[src/rtl/seq_det_pkg.sv]
`default_nettype none
// +--------------------------------------------------------------------+
// | seq_det_pkg : shared state type and default widths for seq_det     |
// | Rev 1.0                                                            |
// +--------------------------------------------------------------------+
package seq_det_pkg;

  localparam int PAT_W_DEFAULT = 8;
  localparam int LEN_W_DEFAULT = 4;
  localparam int CNT_W_DEFAULT = 8;
  localparam int TO_W_DEFAULT  = 16;

  typedef enum logic [1:0] {
    ST_IDLE  = 2'd0,
    ST_ARMED = 2'd1,
    ST_RUN   = 2'd2
  } state_t;

endpackage
`default_nettype wire

[src/rtl/seq_det_core.sv]
`default_nettype none
// +--------------------------------------------------------------------+
// | seq_det_core : serial history, fill count and masked pattern hit   |
// | Rev 1.0                                                            |
// +--------------------------------------------------------------------+
module seq_det_core
  import seq_det_pkg::*;
#(
  parameter int PAT_W = PAT_W_DEFAULT,
  parameter int LEN_W = LEN_W_DEFAULT
) (
  input  logic             clk,
  input  logic             rst_n,
  input  logic             clear,
  input  logic             shift,
  input  logic             din,
  input  logic [PAT_W-1:0] pattern,
  input  logic [LEN_W-1:0] len,
  output logic             hit
);

  logic [PAT_W-1:0] r_hist;
  logic [PAT_W-1:0] w_hist_nxt;
  logic [LEN_W-1:0] r_fill;
  logic [LEN_W-1:0] w_fill_nxt;
  logic [PAT_W-1:0] w_mask;

  // Hit is judged on the history as it will look after this bit lands,
  // so the registered match pulse appears one cycle after the bit.
  always_comb begin
    w_hist_nxt = {r_hist[PAT_W-2:0], din};
    w_fill_nxt = (r_fill == LEN_W'(PAT_W)) ? r_fill : r_fill + 1'b1;
    w_mask     = ~({PAT_W{1'b1}} << len);
    hit        = shift && (w_fill_nxt >= len) &&
                 (((w_hist_nxt ^ pattern) & w_mask) == '0);
  end

  always_ff @(posedge clk or negedge rst_n) begin
    if (!rst_n) begin
      r_hist <= '0;
      r_fill <= '0;
    end else if (clear) begin
      r_hist <= '0;
      r_fill <= '0;
    end else if (shift) begin
      r_hist <= w_hist_nxt;
      r_fill <= w_fill_nxt;
    end
  end

endmodule
`default_nettype wire

[src/rtl/seq_det_ctrl.sv]
`default_nettype none
// +--------------------------------------------------------------------+
// | seq_det_ctrl : configurable serial pattern detection run control   |
// | Rev 1.0                                                            |
// +--------------------------------------------------------------------+
module seq_det_ctrl
  import seq_det_pkg::*;
#(
  parameter int PAT_W = PAT_W_DEFAULT,
  parameter int LEN_W = LEN_W_DEFAULT,
  parameter int CNT_W = CNT_W_DEFAULT,
  parameter int TO_W  = TO_W_DEFAULT
) (
  input  logic             clk,
  input  logic             rst_n,
  input  logic             cfg_valid,
  output logic             cfg_ready,
  input  logic [PAT_W-1:0] cfg_pattern,
  input  logic [LEN_W-1:0] cfg_len,
  input  logic [CNT_W-1:0] cfg_target,
  input  logic [TO_W-1:0]  cfg_timeout,
  output logic             cfg_err,
  input  logic             start,
  input  logic             abort,
  input  logic             data_in,
  input  logic             data_valid,
  output logic             match,
  output logic [CNT_W-1:0] match_count,
  output logic             busy,
  output logic             done,
  output logic             timeout
);

  state_t           r_state, w_state_nxt;
  logic [PAT_W-1:0] r_pat, w_pat_nxt;
  logic [LEN_W-1:0] r_len, w_len_nxt;
  logic [CNT_W-1:0] r_tgt, w_tgt_nxt;
  logic [TO_W-1:0]  r_to, w_to_nxt;
  logic [CNT_W-1:0] r_count, w_count_nxt, w_count_inc;
  logic [TO_W-1:0]  r_to_cnt, w_to_cnt_nxt, w_to_inc;
  logic             r_match, w_match_nxt;
  logic             r_done, w_done_nxt;
  logic             r_timeout, w_timeout_nxt;
  logic             r_cfg_err, w_cfg_err_nxt;
  logic             w_cfg_legal;
  logic             w_clear;
  logic             w_shift;
  logic             w_hit;

  assign w_cfg_legal = (cfg_len != '0) && (cfg_len <= LEN_W'(PAT_W)) &&
                       (cfg_target != '0);
  assign w_shift     = (r_state == ST_RUN) && data_valid;
  assign w_count_inc = r_count + 1'b1;
  assign w_to_inc    = r_to_cnt + 1'b1;

  seq_det_core #(
    .PAT_W (PAT_W),
    .LEN_W (LEN_W)
  ) u_core (
    .clk     (clk),
    .rst_n   (rst_n),
    .clear   (w_clear),
    .shift   (w_shift),
    .din     (data_in),
    .pattern (r_pat),
    .len     (r_len),
    .hit     (w_hit)
  );

  always_comb begin
    w_state_nxt   = r_state;
    w_pat_nxt     = r_pat;
    w_len_nxt     = r_len;
    w_tgt_nxt     = r_tgt;
    w_to_nxt      = r_to;
    w_count_nxt   = r_count;
    w_to_cnt_nxt  = r_to_cnt;
    w_match_nxt   = 1'b0;
    w_done_nxt    = 1'b0;
    w_timeout_nxt = 1'b0;
    w_cfg_err_nxt = 1'b0;
    w_clear       = 1'b0;
    case (r_state)
      ST_IDLE, ST_ARMED: begin
        // A config offer takes priority over start/abort in the same cycle.
        if (cfg_valid) begin
          if (w_cfg_legal) begin
            w_pat_nxt   = cfg_pattern;
            w_len_nxt   = cfg_len;
            w_tgt_nxt   = cfg_target;
            w_to_nxt    = cfg_timeout;
            w_state_nxt = ST_ARMED;
          end else begin
            w_cfg_err_nxt = 1'b1;
          end
        end else if (r_state == ST_ARMED && abort) begin
          w_pat_nxt   = '0;
          w_len_nxt   = '0;
          w_tgt_nxt   = '0;
          w_to_nxt    = '0;
          w_state_nxt = ST_IDLE;
        end else if (r_state == ST_ARMED && start) begin
          w_clear      = 1'b1;
          w_count_nxt  = '0;
          w_to_cnt_nxt = '0;
          w_state_nxt  = ST_RUN;
        end
      end
      ST_RUN: begin
        if (abort) begin
          w_state_nxt = ST_ARMED;
        end else if (w_hit) begin
          w_match_nxt  = 1'b1;
          w_count_nxt  = w_count_inc;
          w_to_cnt_nxt = '0;
          if (w_count_inc == r_tgt) begin
            w_done_nxt  = 1'b1;
            w_state_nxt = ST_ARMED;
          end
        end else begin
          w_to_cnt_nxt = w_to_inc;
          if (r_to != '0 && w_to_inc == r_to) begin
            w_timeout_nxt = 1'b1;
            w_state_nxt   = ST_ARMED;
          end
        end
      end
      default: w_state_nxt = ST_IDLE;
    endcase
  end

  always_ff @(posedge clk or negedge rst_n) begin
    if (!rst_n) begin
      r_state   <= ST_IDLE;
      r_pat     <= '0;
      r_len     <= '0;
      r_tgt     <= '0;
      r_to      <= '0;
      r_count   <= '0;
      r_to_cnt  <= '0;
      r_match   <= 1'b0;
      r_done    <= 1'b0;
      r_timeout <= 1'b0;
      r_cfg_err <= 1'b0;
    end else begin
      r_state   <= w_state_nxt;
      r_pat     <= w_pat_nxt;
      r_len     <= w_len_nxt;
      r_tgt     <= w_tgt_nxt;
      r_to      <= w_to_nxt;
      r_count   <= w_count_nxt;
      r_to_cnt  <= w_to_cnt_nxt;
      r_match   <= w_match_nxt;
      r_done    <= w_done_nxt;
      r_timeout <= w_timeout_nxt;
      r_cfg_err <= w_cfg_err_nxt;
    end
  end

  assign cfg_ready   = (r_state != ST_RUN);
  assign busy        = (r_state == ST_RUN);
  assign match       = r_match;
  assign match_count = r_count;
  assign done        = r_done;
  assign timeout     = r_timeout;
  assign cfg_err     = r_cfg_err;

endmodule
`default_nettype wire
[config.mk]
export PLATFORM = asap7
export DESIGN_NAME = seq_det_ctrl
export DESIGN_NICKNAME = d
export VERILOG_FILES = /design/src/rtl/seq_det_pkg.sv /design/src/rtl/seq_det_core.sv /design/src/rtl/seq_det_ctrl.sv
export SDC_FILE = /design/constraint.sdc
export NUM_CORES = 1
export LEC_CHECK = 0
export BUFFER_PORTS_ARGS = -buffer_cell BUFx2_ASAP7_75t_R
export CAP_MARGIN = 20
export CORE_ASPECT_RATIO = 1.2
export CORE_MARGIN = 1
export CORE_UTILIZATION = 32
export CORNER = BC
export CTS_BUF_LIST = BUFx2_ASAP7_75t_R BUFx4_ASAP7_75t_R BUFx8_ASAP7_75t_R
export DETAILED_ROUTE_END_ITERATION = 8
export GPL_TIMING_DRIVEN = 0
export SYNTH_ARGS = -nofsm -noshare
export SYNTH_HDL_FRONTEND = slang
export SYNTH_SLANG_ARGS = --single-unit
[constraint.sdc]
# times in ps, capacitances in fF
create_clock -name clk -period 300 [get_ports clk]
set_clock_uncertainty 10 [all_clocks]
set_input_delay 60 -clock clk [delete_from_list [all_inputs] [get_ports clk]]
set_output_delay 60 -clock clk [all_outputs]
set_load 3 [all_outputs]
==> results by group <==
Yosys
  – Avg Cell Area, Syn: around 0.14 sq um
  – Synth area leader: DFFASRHQNx1
  – Unique masters post-synth: 32
  – Synth async-reset ratio: between 90% and 100%
  – Synthesis Warnings: 1
  – Synth area leaders: DFFASRHQNx1 43%, AO21x1 8.8%, AND3x1 7.3%
  – Mapped Cells: approximately 490
  – Seq/Total Area, Yosys: a little over two fifths
  – Synth Flop Type: DFFASRHQNx1
  – Mapped Area: between 60 and 70 sq um
  – Post-synth top area share: 42.8%
  – Flops & latches, synth: 77

Critical path
  – CP Cell Sequence: BUFx6f, OR4x1, BUFx3, OR4x1, XNOR2x2, AOI211x1, AO21x1, OR5x1, AO21x1, AOI21x1
  – CP Max Fanout: 10
  – Critical Path Sink Type: flip-flop
  – Crit start category: flip-flop
  – Worst setup path endpoint: r_state[0]
  – Worst EP arrival: between 300 and 400 ps
  – CP bufs+invs: 2
  – Worst R2R Path Depth: 10
  – CP max stage cell: DFFASRHQNx1
  – Worst path max stage delay: ~47 ps
  – Crit Reg-Reg Startpoint: r_to_cnt[0]
  – R2r endpoint: r_state[0]
  – Top delay family on crit path: simple AND/OR/NAND/NOR gates
  – Crit. Startpoint: r_to_cnt[0]
  – Stages on the worst setup path: 10
  – Worst R2R Setup Slack: -1 ps
  – WS Path Type: reg2reg
  – CP required: around 320 ps

Clock network
  – H-Tree Depth: 3
  – Clock tree buffer depth: 2
  – CTS tree: built
  – Root Buffer: BUFx4
  – Clk Latency, worst-skew pair: between 40 and 50 ps
  – Clk slew on worst S/H paths: approximately 19 ps
  – TritonCTS buffer count: 9
  – Clk sinks: just under 80

Finish
  – Share of post-route cells with drive strength above 1: between 30% and 40%
  – Sequential cell area: ~30 sq um
  – Fillers: 1,017
  – Fin nets: roughly 700
  – Antenna diode count: 0
  – Area of the multi-input gates: roughly 34 sq um
  – Design area: 82.5 sq um
  – Layout area overhead: 20.9%

Floorplanning
  – Rows: 58
  – Io pins: 57
  – Die Y: 18.0 um
  – Core Area: 208 sq um
  – Die width: around 15 um
  – Die area: 276 sq um
  – Starting Density: between 30 and 40%

GRT
  – Vias in the first global route: 4,916
  – Total track usage: between 6 and 7%
  – Largest net degree at the start of global routing: 42
  – First-pass GRT wire length: 2410 um
  – Total gr overflow: 0

Placed design
  – Final GP Congestion: approximately 0.57
  – HPWL after detailed placement: approximately 1100 um
  – Buffers added on ports: 56
  – Cell Area, Placed: 79.3 sq um

Detailed routing
  – WL per Instance: 1.95 um
  – ANT nets after route: 0
  – Drt first pass iters: 4
  – Residual DRC: 0
  – Via count: ~5,100
  – Initial DRC count: 106
  – Via density per instance: about 6.6
  – WL final: approximately 1500 um

Run
  – MaxCap Viol Count: 0

STA
  – Max Slew Vio Count: 0
  – Slew @ Worst Pin: 136 ps
  – RSZ-0062 raised after global routing: yes
  – Worst setup margin: -1.33 ps
  – Max Fclk: ~3300 MHz
  – Final min period: roughly 300 ps
  – Setup violation total in the final timing report: 1
  – Final hold viol count: 0
  – Slew headroom: around 58%
  – Total negative slack: -1.33 ps
  – Tcrit/Tclk final: 100%

Power and ir drop
  – Pwr Density: 16,700 nW/um^2
  – Leak: 42.2 nW
  – Maximum vdd ir drop: approximately 3400 uV

Run status
  – Failing checks: setup timing
  – Status: complete, but fails checks

Min path
  – Min-delay src: cfg_timeout[2]
  – Worst Hold Class: in2reg
[area by class of cell]
type / instances / share of cell area [%]
well taps: 116 / 4.10
multi-input cells: 323 / 41.4
clock inverters: 6 / 0.548
flip-flops and latches: 77 / 35.4
repair buffers: 74 / 7.12
tie cells: 77 / 4.08
clock buffers: 10 / 1.33
inverters: 67 / 3.57
plain buffers: 26 / 2.46
[worst min-delay path by stage]
stage	slack (ps)	cells past startpoint	end
floorplan	32	1	r_to_cnt[3]
detailed placement	34	1	r_to_cnt[3]
global route	18	3	r_to[2]
finish	22	3	r_to[2]
CTS	20	3	r_to[2]
global placement	34	1	r_to_cnt[3]
[cells by family after synthesis]
group / after synthesis / synth area share [%]
and+or+nand+nor: 158 / 21.3
AOI/OAI and AO/OA: 122 / 18.5
buffers and inverters: 93 / 7.20
DFF: 77 / 42.8
xor gates and xnor gates: 43 / 10.1
other: 1 / 0.0641
[layer usage]
| layer | share of wire [%] | global-route usage (%) | vias to the layer above | wire (um) |
|---|---|---|---|---|
| M2 | 36 | 14.3 | 2881 | 542 |
| M6 | 0 | 0 | 0 | 0 |
| M5 | 4.0 | 2.76 | 0 | 61 |
| M4 | 6.2 | 1.21 | 57 | 93 |
| M3 | 54 | 14.9 | 252 | 813 |
| M7 | 0 | 0 | - | 0 |
| M1 | - | - | 1926 | - |
[synthesized netlist by cell type (6+ instances only)]
library cell	number
DFFASRHQNx1	77
AO21x1	69
INVx1	67
AND3x1	57
XNOR2x2	27
BUFx2	24
OR3x1	19
NAND2x1	18
AND2x2	14
OR4x1	14
XOR2x2	14
OAI21x1	13
NOR2x1	12
OA211x2	11
OR2x2	9
AO32x1	8
AOI21x1	7
OA21x2	6
[metrics by stage]
step / util (%) / power, mW / instances / hold slack, ps / worst slack (ps)
floorplan: - / 1.02 / 570 / 32.1 / 1.05
global placement: 38.0 / 1.10 / 742 / 33.7 / -15.4
detailed placement: 38.1 / 1.11 / 743 / 34.4 / -17.8
CTS: 39.3 / 1.36 / 769 / 19.7 / -2.69
global route: 39.7 / 1.43 / 776 / 17.9 / -6.65
finish: 39.7 / 1.38 / 776 / 21.7 / -1.33
[tightest hold or removal path: stages]
cell	delay [ps]
BUFx2	10
AND3x1	10
AO21x1	12
[flip-flops by register name (all words and copies together) (netlist names), 2 cells and up]
signal	flops
u_core.r_fill	4
r_state	2
r_len	4
r_tgt	8
r_pat	8
match_count	8
r_to	16
u_core.r_hist	7
r_to_cnt	16
[power by group]
group	internal (mW)	total (mW)	switching (mW)
clock	0.0969	0.241	0.144
combinational	0.362	0.649	0.286
sequential	0.404	0.491	0.0866
[placed cells by master, fill, tap and decap left out, drive strengths merged]
cell / Yosys / routed
AND5: 2 / 2
NOR2: 12 / 12
OR5: 4 / 4
OR2: 9 / 9
AO21: 69 / 69
AND2: 14 / 14
INV: 67 / 73
OR4: 14 / 14
OA21: 6 / 6
NAND3: 2 / 2
AOI21: 7 / 7
OAI21: 13 / 13
OA221: 1 / 1
AO31: 1 / 1
OA211: 11 / 11
AND4: 5 / 5
NOR3: 2 / 2
AO22: 2 / 2
BUF: 26 / 110
AO32: 8 / 8
AOI211: 3 / 3
OAI22: 1 / 1
TIEHI: 1 / 77
XNOR2: 29 / 29
OR3: 19 / 19
NAND2: 18 / 18
XOR2: 14 / 14
AND3: 57 / 57
DFFASRHQN: 77 / 77
[repair_timing]
action                     CTS  global route
gates resized for setup      4             3
hold buffers                 0             0
pin swaps                    5             7
cloned                       0             1
setup buffers               10             6
setup endpoints to repair   13            11
Power figures use the tool's default switching activity.
